===== src/rtl/cpu_pkg.sv =====
// -----------------------------------------------------------------------------
// cpu_pkg
// Shared definitions for the 9-bit CPU control path:
//   - seq_state_t : states of the multicycle sequencer FSM
//   - CLS_*       : instruction class codes produced by the decoder
//   - DEF_*       : default widths / timing used as parameter defaults
// -----------------------------------------------------------------------------
package cpu_pkg;

   localparam int DEF_TYPE_W      = 3;
   localparam int DEF_ADDR_W      = 9;
   localparam int DEF_ALU_CYCLES  = 1;
   localparam int DEF_MEM_TIMEOUT = 15;

   localparam int CLS_ALU  = 1;
   localparam int CLS_JMPI = 2;
   localparam int CLS_MOV  = 3;
   localparam int CLS_JMP  = 4;
   localparam int CLS_ST   = 5;
   localparam int CLS_LD   = 6;

   typedef enum logic [3:0] {
      S_IDLE,
      S_FETCH,
      S_DECODE,
      S_OPF,
      S_EXEC,
      S_MEM,
      S_WB,
      S_BRANCH,
      S_HALTED
   } seq_state_t;

endpackage


===== src/rtl/seq_timer.sv =====
// -----------------------------------------------------------------------------
// seq_timer
// Loadable down-counter with an expiry flag. Loaded with (N-1) on the edge
// that enters a timed state, it reports expired during the N-th cycle.
// Ports:
//   clk       in   system clock
//   init_n    in   asynchronous active-low reset (count cleared to 0)
//   load      in   load load_val on the next edge (has priority over dec)
//   load_val  in   W  value to load
//   dec       in   decrement by one (holds at zero)
//   expired   out  count is zero
// -----------------------------------------------------------------------------
module seq_timer #(
   parameter int W = 4
) (
   input  logic         clk,
   input  logic         init_n,
   input  logic         load,
   input  logic [W-1:0] load_val,
   input  logic         dec,
   output logic         expired
);

   logic [W-1:0] cnt_q;

   always_ff @(posedge clk or negedge init_n) begin
      if (!init_n) begin
         cnt_q <= '0;
      end else if (load) begin
         cnt_q <= load_val;
      end else if (dec && (cnt_q != '0)) begin
         cnt_q <= cnt_q - 1'b1;
      end
   end

   assign expired = (cnt_q == '0);

endmodule


===== src/rtl/cpu_sequencer.sv =====
// -----------------------------------------------------------------------------
// cpu_sequencer
// Multicycle control FSM for the 9-bit CPU. Issues one-cycle stage strobes
// (fetch, decode, register read, ALU, register write) routed by instruction
// class, holds memory requests until mem_ready or timeout, and ends in a
// sticky HALTED state flagged by done (HALT opcode) or err (illegal class,
// memory timeout).
// Optional build macro: SEQ_PERF_CNT_EN adds a saturating retired-instruction
// counter on the retired port; without it retired is tied to zero.
// Ports:
//   clk, init_n                 clock, asynchronous active-low reset
//   start, start_addr           begin fetching at start_addr (IDLE only)
//   inst_type, halt_inst        decoder class and HALT flag
//   mem_ready                   memory access complete
//   fetch_en .. reg_mem_w_en    one-cycle stage strobes
//   mem_r_en, mem_w_en          memory request, held until mem_ready
//   branch_en                   fetch unit takes branch/jump
//   pc_load                     fetch unit loads start_addr
//   busy, done, err             status
//   retired                     retired instruction count
// -----------------------------------------------------------------------------
module cpu_sequencer
   import cpu_pkg::*;
#(
   parameter int TYPE_W      = DEF_TYPE_W,
   parameter int ALU_CYCLES  = DEF_ALU_CYCLES,
   parameter int MEM_TIMEOUT = DEF_MEM_TIMEOUT,
   parameter int ADDR_W      = DEF_ADDR_W
) (
   input  logic              clk,
   input  logic              init_n,
   input  logic              start,
   input  logic [ADDR_W-1:0] start_addr,
   input  logic [TYPE_W-1:0] inst_type,
   input  logic              halt_inst,
   input  logic              mem_ready,
   output logic              fetch_en,
   output logic              decode_en,
   output logic              reg_r_en,
   output logic              alu_en,
   output logic              reg_w_en,
   output logic              reg_mem_w_en,
   output logic              mem_r_en,
   output logic              mem_w_en,
   output logic              branch_en,
   output logic              pc_load,
   output logic              busy,
   output logic              done,
   output logic              err,
   output logic [15:0]       retired
);

   localparam int ALU_TW = $clog2(ALU_CYCLES + 1);
   localparam int MEM_TW = $clog2(MEM_TIMEOUT + 1);

   localparam logic [TYPE_W-1:0] T_ALU  = TYPE_W'(CLS_ALU);
   localparam logic [TYPE_W-1:0] T_JMPI = TYPE_W'(CLS_JMPI);
   localparam logic [TYPE_W-1:0] T_MOV  = TYPE_W'(CLS_MOV);
   localparam logic [TYPE_W-1:0] T_JMP  = TYPE_W'(CLS_JMP);
   localparam logic [TYPE_W-1:0] T_ST   = TYPE_W'(CLS_ST);
   localparam logic [TYPE_W-1:0] T_LD   = TYPE_W'(CLS_LD);

   seq_state_t        state_q, state_d;
   logic [TYPE_W-1:0] cls_q;
   logic              pc_load_q, done_q, err_q;
   logic              alu_load, alu_dec, alu_exp;
   logic              mem_load, mem_dec, mem_exp;
   logic              halt_done, halt_err, retire;
   logic              cls_is_ld;

   // Class is latched at the end of DECODE; later states route on the copy.
   assign cls_is_ld = (cls_q == T_LD);

   seq_timer #(.W(ALU_TW)) u_alu_timer (
      .clk      (clk),
      .init_n   (init_n),
      .load     (alu_load),
      .load_val (ALU_TW'(ALU_CYCLES - 1)),
      .dec      (alu_dec),
      .expired  (alu_exp)
   );

   seq_timer #(.W(MEM_TW)) u_mem_timer (
      .clk      (clk),
      .init_n   (init_n),
      .load     (mem_load),
      .load_val (MEM_TW'(MEM_TIMEOUT - 1)),
      .dec      (mem_dec),
      .expired  (mem_exp)
   );

   always_ff @(posedge clk or negedge init_n) begin
      if (!init_n) begin
         state_q   <= S_IDLE;
         cls_q     <= '0;
         pc_load_q <= 1'b0;
         done_q    <= 1'b0;
         err_q     <= 1'b0;
      end else begin
         state_q <= state_d;
         // Registered so the pulse lines up with the first FETCH cycle.
         pc_load_q <= (state_q == S_IDLE) && start;
         if (state_q == S_DECODE) cls_q <= inst_type;
         if (halt_done) done_q <= 1'b1;
         if (halt_err)  err_q  <= 1'b1;
      end
   end

   always_comb begin
      state_d      = state_q;
      fetch_en     = 1'b0;
      decode_en    = 1'b0;
      reg_r_en     = 1'b0;
      alu_en       = 1'b0;
      reg_w_en     = 1'b0;
      reg_mem_w_en = 1'b0;
      mem_r_en     = 1'b0;
      mem_w_en     = 1'b0;
      branch_en    = 1'b0;
      alu_load     = 1'b0;
      alu_dec      = 1'b0;
      mem_load     = 1'b0;
      mem_dec      = 1'b0;
      halt_done    = 1'b0;
      halt_err     = 1'b0;
      retire       = 1'b0;
      case (state_q)
         S_IDLE: begin
            if (start) state_d = S_FETCH;
         end
         S_FETCH: begin
            fetch_en = 1'b1;
            state_d  = S_DECODE;
         end
         S_DECODE: begin
            decode_en = 1'b1;
            if (halt_inst) begin
               state_d   = S_HALTED;
               halt_done = 1'b1;
            end else begin
               case (inst_type)
                  T_ALU, T_JMP, T_ST, T_LD: state_d = S_OPF;
                  T_JMPI:                   state_d = S_BRANCH;
                  T_MOV:                    state_d = S_WB;
                  default: begin
                     state_d  = S_HALTED;
                     halt_err = 1'b1;
                  end
               endcase
            end
         end
         S_OPF: begin
            reg_r_en = 1'b1;
            case (cls_q)
               T_ALU: begin
                  state_d  = S_EXEC;
                  alu_load = 1'b1;
               end
               T_JMP: state_d = S_BRANCH;
               T_ST, T_LD: begin
                  state_d  = S_MEM;
                  mem_load = 1'b1;
               end
               default: begin
                  state_d  = S_HALTED;
                  halt_err = 1'b1;
               end
            endcase
         end
         S_EXEC: begin
            alu_en = 1'b1;
            if (alu_exp) state_d = S_WB;
            else         alu_dec = 1'b1;
         end
         S_MEM: begin
            mem_r_en = cls_is_ld;
            mem_w_en = !cls_is_ld;
            // A ready in the last allowed cycle still completes the access.
            if (mem_ready) begin
               if (cls_is_ld) begin
                  state_d = S_WB;
               end else begin
                  state_d = S_FETCH;
                  retire  = 1'b1;
               end
            end else if (mem_exp) begin
               state_d  = S_HALTED;
               halt_err = 1'b1;
            end else begin
               mem_dec = 1'b1;
            end
         end
         S_WB: begin
            reg_mem_w_en = cls_is_ld;
            reg_w_en     = !cls_is_ld;
            state_d      = S_FETCH;
            retire       = 1'b1;
         end
         S_BRANCH: begin
            branch_en = 1'b1;
            state_d   = S_FETCH;
            retire    = 1'b1;
         end
         S_HALTED: state_d = S_HALTED;
         default:  state_d = S_IDLE;
      endcase
   end

   assign pc_load = pc_load_q;
   assign done    = done_q;
   assign err     = err_q;
   assign busy    = (state_q != S_IDLE) && (state_q != S_HALTED);

   // start_addr is consumed by the fetch unit directly; the sequencer only
   // times pc_load, so the address is deliberately not used here.
   logic unused_ok;

`ifdef SEQ_PERF_CNT_EN
   logic [15:0] retired_q;

   always_ff @(posedge clk or negedge init_n) begin
      if (!init_n) begin
         retired_q <= '0;
      end else if (retire && (retired_q != 16'hFFFF)) begin
         retired_q <= retired_q + 16'd1;
      end
   end

   assign retired   = retired_q;
   assign unused_ok = ^start_addr;
`else
   assign retired   = 16'd0;
   assign unused_ok = ^{start_addr, retire};
`endif

endmodule


===== config.mk =====
export PLATFORM = ihp-sg13g2
export DESIGN_NAME = cpu_sequencer
export DESIGN_NICKNAME = d
export VERILOG_FILES = /design/src/rtl/cpu_pkg.sv /design/src/rtl/seq_timer.sv /design/src/rtl/cpu_sequencer.sv
export SDC_FILE = /design/constraint.sdc
export NUM_CORES = 1
export LEC_CHECK = 0
export BUFFER_PORTS_ARGS = -buffer_cell sg13g2_buf_2
export CORE_AREA = 20 20 83 86
export DETAILED_ROUTE_END_ITERATION = 12
export DIE_AREA = 0 0 103 106
export GPL_ROUTABILITY_DRIVEN = 0
export GPL_TIMING_DRIVEN = 0
export HOLD_SLACK_MARGIN = 0.02
export PLACE_DENSITY = 0.77
export SYNTH_ARGS = -nofsm -noshare
export SYNTH_HDL_FRONTEND = slang
export SYNTH_HIERARCHICAL = 1
export SYNTH_SLANG_ARGS = --single-unit
export TNS_END_PERCENT = 50

===== constraint.sdc =====
create_clock -name clk -period 1.4 [get_ports clk]
set_input_delay 0.14 -clock clk [delete_from_list [all_inputs] [get_ports clk]]
set_output_delay 0.14 -clock clk [all_outputs]
set_load 0.005 [all_outputs]

# Word-level counts from Yosys, hierarchy flattened
# Index checks and enable logic that the tools add are counted.
# totals
regBits	15
input_bits	17
out_inout_bits	29
wordCells	87
# op_classes
n_addsub	2
n_eq_ne	22
mux	39
n_reduce_logical	17
# op_table
operator	count
one-hot mux 4 bit (8 select lines)	1
2-to-1 mux 4 bit	7
2-to-1 mux 1 bit	27
one-hot mux 4 bit (3 select lines)	2
equality test 3 bit, second input constant	6
equality test 4 x 3 -> 1 bit, second input constant	4
equality test 4 x 2 -> 1 bit, second input constant	2
logical NOT 4 bit	2
nonzero test 4 bit	2
OR reduction 4 bit	2
equality test 3 x 1 -> 1 bit, second input constant	2
equality test 3 x 2 -> 1 bit, second input constant	2
OR reduction 6 bit	1
equality test 4 x 1 -> 1 bit, second input constant	1
equality test 4 bit, second input constant	1
logical AND 1 bit	4
inequality test 2 bit, second input constant	2
inequality test 4 bit, second input constant	1
nonzero test 2 bit	2
OR reduction 2 bit	2
subtractor 4 x 1 -> 4 bit, second input constant	1
2-to-1 mux 3 bit	1
inequality test 3 bit, second input constant	1
one-hot mux 1 bit (3 select lines)	1
other kinds (3)	3

# Depth between registers and ports, before layout
# Gate-level depths: netlist of the first run.
# depth
ltp_word	7
depth_mapped	7
mapped_depth_nobuf	6

# Hierarchy
# Netlist of the first run, hierarchy kept.
# by_module_without_submodules
module	instances	cells_each	area_per_inst_um2	seq_area_each_um2
cpu_sequencer	1	111	1420.5	489.9
seq_timer (u_mem_timer)	1	24	402.8	196.0
seq_timer (u_alu_timer)	1	5	79.8	49.0

# Worst setup path before layout of the first run
# Ideal clock, no wire load.
# synth_path
path_type	flip-flop to flip-flop
from	register state_q[2]
to	register u_mem_timer.cnt_q[0]
setup_time_ps	122
arrival_ps	1059
t_required_ps	1278
slack_ps	219
stages_incl_launch_ff	6
path_buffers	1
period_less_slack_ps	1181
cell_sequence	dfrbpq_1 buf_8 nor2_2 nand3_1 nor3_1 mux2_1
# synth_between
word_cells_on_any_way	7
classes_between	eq/ne (2); mux (3); reduce/logical (2)
# synth_rtl
item	line	source
start, declared	cpu_sequencer.sv:63	seq_state_t state_q, state_d;
start signal, assigned	cpu_sequencer.sv:100	state_q <= state_d;
equality test 4 x 2 -> 1 bit *	cpu_sequencer.sv:127	case (state_q)
2-to-1 mux 1 bit *	cpu_sequencer.sv:127	
named net mem_load	cpu_sequencer.sv:67	logic mem_load, mem_dec, mem_exp;
2-to-1 mux 4 bit or nonzero test 2 bit (tied branches)	-	
end signal, assigned	seq_timer.sv:30	cnt_q <= load_val;
end signal, assigned	seq_timer.sv:32	cnt_q <= cnt_q - 1'b1;
end, declared	seq_timer.sv:24	logic [W-1:0] cnt_q;
# The timed path passes the listed nets; every way through them passes the cells marked *.
# A chain may end at the register's enable or synchronous reset.

# Worst setup path in the final report of the first run
# layout_path
from	register state_q[2]
to	register u_mem_timer.cnt_q[3]
# layout_between
elab_chain_cells	4
word_cells_on_any_way	7
classes_between	eq/ne (2); mux (3); reduce/logical (2)
# layout_rtl
item	line	source
equality test 4 x 3 -> 1 bit	cpu_sequencer.sv:127	
2-to-1 mux 1 bit	cpu_sequencer.sv:127	
named net mem_dec	cpu_sequencer.sv:67	
logical AND 1 bit	seq_timer.sv:31	end else if (dec && (cnt_q != '0)) begin
nonzero test 2 bit (no line)	-	
# The timed path passes the listed nets, and every way through them passes these cells.

==> summary.txt, run 1 <==
Synthesized instance count: 140
Syn. warnings: 5
Max-fanout violation count: 0
Max Transition Viols Final: 0
Xor/xnor share of the synthesized area: 0.007627
Pwr/cell area: 807.5 nW/µm²
Synth-to-layout area growth: 25.26%
Lkg Pwr: 99.07 nW
Final ANT Viol Nets: 0
Number of port buffers: 20
Cells after DPL: 184
FF+latch count, synth: 15
CTS root buf: buf_2
First-pass GRT wire length: 6.408 mm
Least-Margin Pin Slew: 0.2735 ns
Number of diodes: 0
R2r setup slk: 0.09 ns
Max FO, Critical Path: 8
Clk_skew: 0.006641 ns
VDD IR max: 7.339 mV
Multiplexer share of the synthesized area: 0.03814
Post-synth cell types: 33
Vert. Die Dim: 106 µm
Relative slew slack: 0.8909
CTS Buf Count: 5
Initial antenna violation count: 0
Period minus WS final: 1.314 ns
Status: completed
GRT Total Usage: 0.05558
Setup violations, final: 0
Core Area: 3774 µm²
Hold Vio Cnt, Final: 0
Hold Crit Start: start
Nets: 215
Share of layout cells above drive strength 1: 0.2030
Clk sink count: 15
Mapped Area: 1903 µm²
Sw Share: 0.3201
Fmax: 0.7610 GHz
DR vias/cell: 5.604
P_sw: 616.3 µW
Rows: 16
CP startpoint: state_q[2]
Vias in the first global route: 1035
H-tree lvl count: 2
Reg2reg start: state_q[2]
Well Taps: 0
Worst path arrival time: 1.39 ns
DP Wirelength: 3.306 mm
Clock latency at the later pin of the worst-skew pair: 0.18 ns
Req. time, crit path: 1.47 ns
Worst-path clk slew: 0.05 ns
Internal power: 1.309 mW
Sequential share of the synthesized area: 0.3861
Synthesized-area fraction occupied by and/or/nand/nor cells: 0.3213
Period utilisation layout: 0.9386
Non-filler cells, final: 197
Overflow after GRT: 0
Final hold slack: 0.1073 ns
Clock power share: 0.089
Die span in x: 103 µm
Routed len/inst: 21.53 µm
Most common flop cell mapped by yosys: dfrbpq_1
Post-Syn Area per Cell: 13.60 µm²
First-pass detailed-route iteration total: 4
DR iter-0 viols: 98
Setup_tns: 0 ns
Maxcap violations: 0
Gate power share: 0.416
IO Pins: 46
Worst Hold Class: in -> reg
Flop pwr share: 0.496
Compound-cell area share of the yosys netlist: 0.1277
Largest family of logic cells by synthesized area: simple AND/OR/NAND/NOR gates
Startpoint Class: flop
Worst-case clock buffer depth: 2
Die area: 10920 µm²
Unrepaired setup endpoints after global routing: no
Initial Util: 0.5043
Setup crit end kind: flop
DR vias: 1104
CTS tree: done
Setup CP Type: reg -> reg
DRC errors left: 0
Pin count of the biggest net entering global routing: 9
Total Wirelength: 4.241 mm
==> final timing paths <==
kind / depth (start not counted) / endpoint
max: 9 / u_mem_timer/cnt_q[3]
min: 2 / pc_load
max reg2reg: 9 / u_mem_timer/cnt_q[3]
min reg2reg: 1 / done
max in group asynchronous: 2 / cls_q[2]
min in group asynchronous: 2 / state_q[2]
==> critical path, stage by stage (launching register included) <==
cell,delay (ns)
dfrbpq_2,0.20
buf_8,0.07
buf_4,0.10
nand3b_1,0.12
nor3_2,0.15
nor2b_2,0.18
nand2b_2,0.10
buf_1,0.09
nor3_1,0.10
o21ai_1,0.08
==> flip-flops by register name, indices dropped and copies added (netlist names) <==
signal             count
state_q                4
u_mem_timer/cnt_q      4
cls_q                  3
done                   1
err                    1
pc_load                1
u_alu_timer/cnt_q      1
==> cells in the mapped netlist, types with 2 or more instances <==
library cell | n | area share
a21oi_1 | 8 | 0.038
o21ai_1 | 10 | 0.048
buf_1 | 16 | 0.061
a22oi_1 | 5 | 0.029
nor2b_1 | 6 | 0.029
nand2b_1 | 5 | 0.024
and2_1 | 7 | 0.033
a21o_1 | 2 | 0.013
nor2_1 | 8 | 0.031
nand2_1 | 11 | 0.042
nor3_1 | 10 | 0.048
inv_1 | 9 | 0.026
dfrbpq_1 | 15 | 0.39
nor4_1 | 2 | 0.011
or3_2 | 2 | 0.015
nand3_1 | 4 | 0.019
mux2_1 | 4 | 0.038
==> routing by layer <==
layer | global-route usage | wire (µm)
Metal5 | 0 | 46
Metal4 | 0.0009195 | 213
Metal3 | 0.09447 | 1945
Metal2 | 0.1324 | 2036
==> cells in the final DEF, fill, tap and decap left out, types with 5 or more instances in the layout <==
cell type and n:
a22oi_1 5, inv_1 10, nor2_1 8, and2_1 7
nor2b_1 6, nand2_1 11, nand2b_1 5, buf_2 26
tielo 18, o21ai_1 10, dfrbpq_1 14, nor3_1 9
buf_1 26, a21oi_1 8
==> metrics by stage <==
step / worst slack [ns] / total power, mW / instance area [µm²] / util
after floorplan: 0.2192 / 1.469 / 2041 / -
after CTS: 0.005998 / 1.883 / 2324 / 0.6159
after global placement: 0.05084 / 1.664 / 2223 / 0.5889
after global routing: 0.007592 / 2.052 / 2384 / 0.6317
final: 0.08590 / 1.925 / 2384 / 0.6317
after detailed placement: -0.1429 / 1.700 / 2259 / 0.5986
==> kinds of logic after synthesis <==
family / after synthesis
AND/OR/NAND/NOR: 65
flip-flops: 15
AO/OA/AOI/OAI: 25
buffers and inverters: 28
XOR/XNOR: 1
other: 2
multiplexers: 4
==> power groups by stage <==
| stage | Clock (mW) | Sequential (mW) | Combinational (mW) |
|---|---|---|---|
| 6_report | 0.170 | 0.954 | 0.801 |
| 5_1_grt | 0.197 | 0.976 | 0.879 |
| 4_1_cts | 0.176 | 0.950 | 0.757 |
| 3_5_place_dp | 0 | 0.957 | 0.743 |
| 3_3_place_gp | 0 | 0.950 | 0.713 |
| 2_1_floorplan | 0 | 0.930 | 0.539 |
==> what timing repair did <==
| item | 4_1_cts | 5_1_grt |
|---|---|---|
| setup buffers | 1 | 6 |
| pin swaps | 1 | 4 |
| gates resized for setup | 1 | 3 |
| endpoints found under the setup margin | 4 | 5 |
| cloned | 0 | 0 |
| hold buffers | 0 | 0 |
==> cell type report <==
| type | instances | area (µm²) |
|---|---|---|
| tie | 21 | 152.4 |
| multi-input combinational | 95 | 948.9 |
| buffer | 19 | 163.3 |
| timing repair buffer | 32 | 283.0 |
| inverter | 9 | 48.99 |
| clock buffer | 5 | 45.36 |
| clock inverter | 1 | 5.443 |
| fill | 205 | 1390 |
| sequential | 15 | 736.6 |
No activity file was read; power rests on OpenSTA's default activity.
==> run 2, diff against run 1 <==
--- a/config.mk
+++ b/config.mk
@@ -5,14 +5,15 @@
 export SDC_FILE = /design/constraint.sdc
 export NUM_CORES = 1
 export LEC_CHECK = 0
+export ABC_AREA = 1
 export BUFFER_PORTS_ARGS = -buffer_cell sg13g2_buf_2
-export CORE_AREA = 20 20 83 86
+export CORE_MARGIN = 20
+export CORE_UTILIZATION = 51
 export DETAILED_ROUTE_END_ITERATION = 12
-export DIE_AREA = 0 0 103 106
 export GPL_ROUTABILITY_DRIVEN = 0
 export GPL_TIMING_DRIVEN = 0
 export HOLD_SLACK_MARGIN = 0.02
-export PLACE_DENSITY = 0.77
+export PLACE_DENSITY = 0.79
 export SYNTH_ARGS = -nofsm -noshare
 export SYNTH_HDL_FRONTEND = slang
 export SYNTH_HIERARCHICAL = 1
==> summary.txt, run 2 <==
Overflow after GRT: 0 (unchanged)
Startpoint Class: flop
Most common cell in the netlist: nand2_1
Setup violations, final: 0 (unchanged)
VDD IR max: 4.427 mV (-40%)
Post-synth top cells: nand2_1, nor2_1, buf_1, dfrbpq_1, inv_1
First-pass detailed-route iteration total: 4 (unchanged)
Die span in x: 103.7 µm (+0.72%)
Number of diodes: 0 (unchanged)
DR iter-0 viols: 102 (+4.1%)
Pin count of the biggest net entering global routing: 9 (unchanged)
Final ANT Viol Nets: 0 (unchanged)
Max-fanout violation count: 0 (unchanged)
DRC errors left: 0 (unchanged)
Sequential share of the synthesized area: 0.3546 (-0.03148)
CTS root buf: buf_2
Rows: 16 (unchanged)
Clk sink count: 15 (unchanged)
Number of port buffers: 20 (unchanged)
Gate power share: 0.383 (-0.033)
DR vias/cell: 4.842 (-14%)
Setup CP Type: reg -> reg
Worst-path clk slew: 0.05 ns (about the same)
Ranking of synthesized cells by area: dfrbpq_1, nand2_1, nor2_1
Clk_skew: 0.01348 ns (+0.006842 ns)
Footprint of the multi-input gates: 1045 µm² (+10%)
Well Taps: 0 (unchanged)
Max Transition Viols Final: 0 (unchanged)
Synthesized instance count: 174 (+24%)
Nets: 239 (+11%)
Post-synth cell types: 25 (-24%)
Initial Util: 0.5407 (+0.03639)
Regs by FF count: state_q (4), u_mem_timer/cnt_q (4), cls_q (3)
FF+latch count, synth: 15 (unchanged)
Mapped Area: 2072 µm² (+8.9%)
Worst-case clock buffer depth: 2 (unchanged)
Worst path arrival time: 1.21 ns (-0.18 ns)
P_sw: 620.9 µW (+0.75%)
DR vias: 1070 (-3.1%)
Max FO, Critical Path: 8 (unchanged)
GRT Total Usage: 0.05683 (+0.001248)
Crit path cell chain: inv_4 -> nand2_2 -> nor2_2 -> inv_2 -> nor2_2 -> inv_2 -> nand2_1 -> nor2_1 -> nor2b_1 -> nand2_1 -> nand2_1
Yosys top cell by area: dfrbpq_1
Clock power share: 0.097 (+0.008)
Most frequent cells in the layout: nand2_1, buf_2, nor2_1
Fmax: 0.8784 GHz (+15%)
H-tree lvl count: 2 (unchanged)
Vias in the first global route: 1059 (+2.3%)
Post-Syn Area per Cell: 11.91 µm² (-12%)
Resized cells post-CTS: 0 (-1)
Post-synth top area share: 0.3546 (-0.03148)
Setup_tns: 0 ns (unchanged)
DP Wirelength: 3.362 mm (+1.7%)
Share of layout cells above drive strength 1: 0.2805 (+0.07750)
Sw Share: 0.3403 (+0.02018)
IO Pins: 46 (unchanged)
Clock latency at the later pin of the worst-skew pair: 0.19 ns (about the same)
Vert. Die Dim: 103.7 µm (-2.1%)
CP peak stage delay: 0.27 ns (+0.07 ns)
Flop pwr share: 0.520 (+0.024)
Period minus WS final: 1.138 ns (-0.1757 ns)
CTS tree: done
Slowest CP cell: dfrbpq_1
CTS Buf Count: 5 (unchanged)
Most common flop cell mapped by yosys: dfrbpq_1
Syn. warnings: 5 (unchanged)
Lkg Pwr: 94.73 nW (-4.4%)
Worst Hold Class: in -> reg
Commonest non-fill, non-tap cell in the layout: nand2_1
Post-CTS Setup Inserts: 0 (-1)
Die area: 10760 µm² (-1.4%)
Final Util: 0.6411 (+0.009367)
Setup crit end kind: flop
Critical path's most frequent cell: nand2_1
Hold_buf cts: 0 (unchanged)
Period utilisation layout: 0.8131 (-0.1255)
Status: completed
Synth-to-layout area growth: 18.56%
Maxcap violations: 0 (unchanged)
Least-Margin Pin Slew: 0.2331 ns (-0.04037 ns)
Total Wirelength: 4.050 mm (-4.5%)
Register area: 734.8 µm² (-0.25%)
Core Area: 3832 µm² (+1.5%)
Internal power: 1.204 mW (-8.0%)
Relative slew slack: 0.9070 (+0.01610)
Final hold slack: 0.1128 ns (+0.005514 ns)
Initial antenna violation count: 0 (unchanged)
Fillers: 219 (+6.8%)
Unrepaired setup endpoints after global routing: no
Routed len/inst: 18.33 µm (-15%)
First-pass GRT wire length: 6.552 mm (+2.2%)
Pwr/cell area: 742.7 nW/µm² (-8.0%)
Hold Vio Cnt, Final: 0 (unchanged)
Req. time, crit path: 1.47 ns (about the same)
==> run 2: changes by cell type in the layout (fill, tap and decap cells not counted), sizes merged, moves of 3 or more <==
cell	before	now
a21oi	8	5
a22oi	5	0
and2	7	1
buf	56	43
inv	10	25
mux2	4	1
nand2	11	47
nand3	4	11
nor2	9	30
nor2b	7	4
nor3	11	4
nor4	3	0
o21ai	10	7
or3	3	0
==> run 2: final timing paths <==
kind	start	endpoint	slack, ns	cells past startpoint
setup / recovery	state_q[2]	u_mem_timer/cnt_q[2]	0.26	11
hold / removal	start	pc_load	0.11	2
setup reg to reg	state_q[2]	u_mem_timer/cnt_q[2]	0.26	11
hold reg to reg	done	done	0.29	1
max in group asynchronous	init_n	cls_q[1]	0.99	2
min in group asynchronous	init_n	u_mem_timer/cnt_q[2]	0.35	2
==> run 2: layout make-up <==
type,count,area share
clock inverter,1,0.002216
sequential,15,0.2991
timing repair buffer,22,0.07976
inverter,24,0.06573
clock buffer,5,0.01846
tie,21,0.06204
multi-input combinational,117,0.4254
buffer,16,0.04727
==> run 2: power by group through the flow <==
stage | registers (mW) | clock network, mW | logic, mW
2_1_floorplan | 0.933 | 0 | 0.519
3_3_place_gp | 0.949 | 0 | 0.674
3_5_place_dp | 0.957 | 0 | 0.693
4_1_cts | 0.948 | 0.185 | 0.697
5_1_grt | 0.966 | 0.202 | 0.793
6_report | 0.949 | 0.177 | 0.699
==> run 2: metrics by stage <==
stage,instance area (µm²),worst slack (ns),std cells,power (mW)
6_report,2457,0.2616,221,1.825
5_1_grt,2457,0.1179,221,1.961
4_1_cts,2457,0.2703,221,1.830
3_5_place_dp,2406,0.2892,215,1.650
3_3_place_gp,2391,0.3262,213,1.623
2_1_floorplan,2210,0.4409,193,1.452
==> run 2: cells by family after synthesis <==
| family | share of synthesized area |
|---|---|
| simple gates | 0.4335 |
| buf+inv | 0.1340 |
| flops | 0.3546 |
| compound gates | 0.05517 |
| other cells | 0.007005 |
| xor+xnor | 0.007005 |
| mux | 0.008757 |
==> run 2: worst max-delay path: cells and delay by family, from the launching register on <==
kind | cells | cell delay [ns]
flops | 1 | 0.27
buf+inv | 3 | 0.23
simple gates | 8 | 0.53
==> run 2: per-layer routing <==
layer,vias up,GRT usage,routed length (µm)
Metal5,-,0,0
Metal4,0,0.001832,89
Metal3,16,0.07939,1560
Metal2,452,0.1571,2400
Metal1,602,-,-
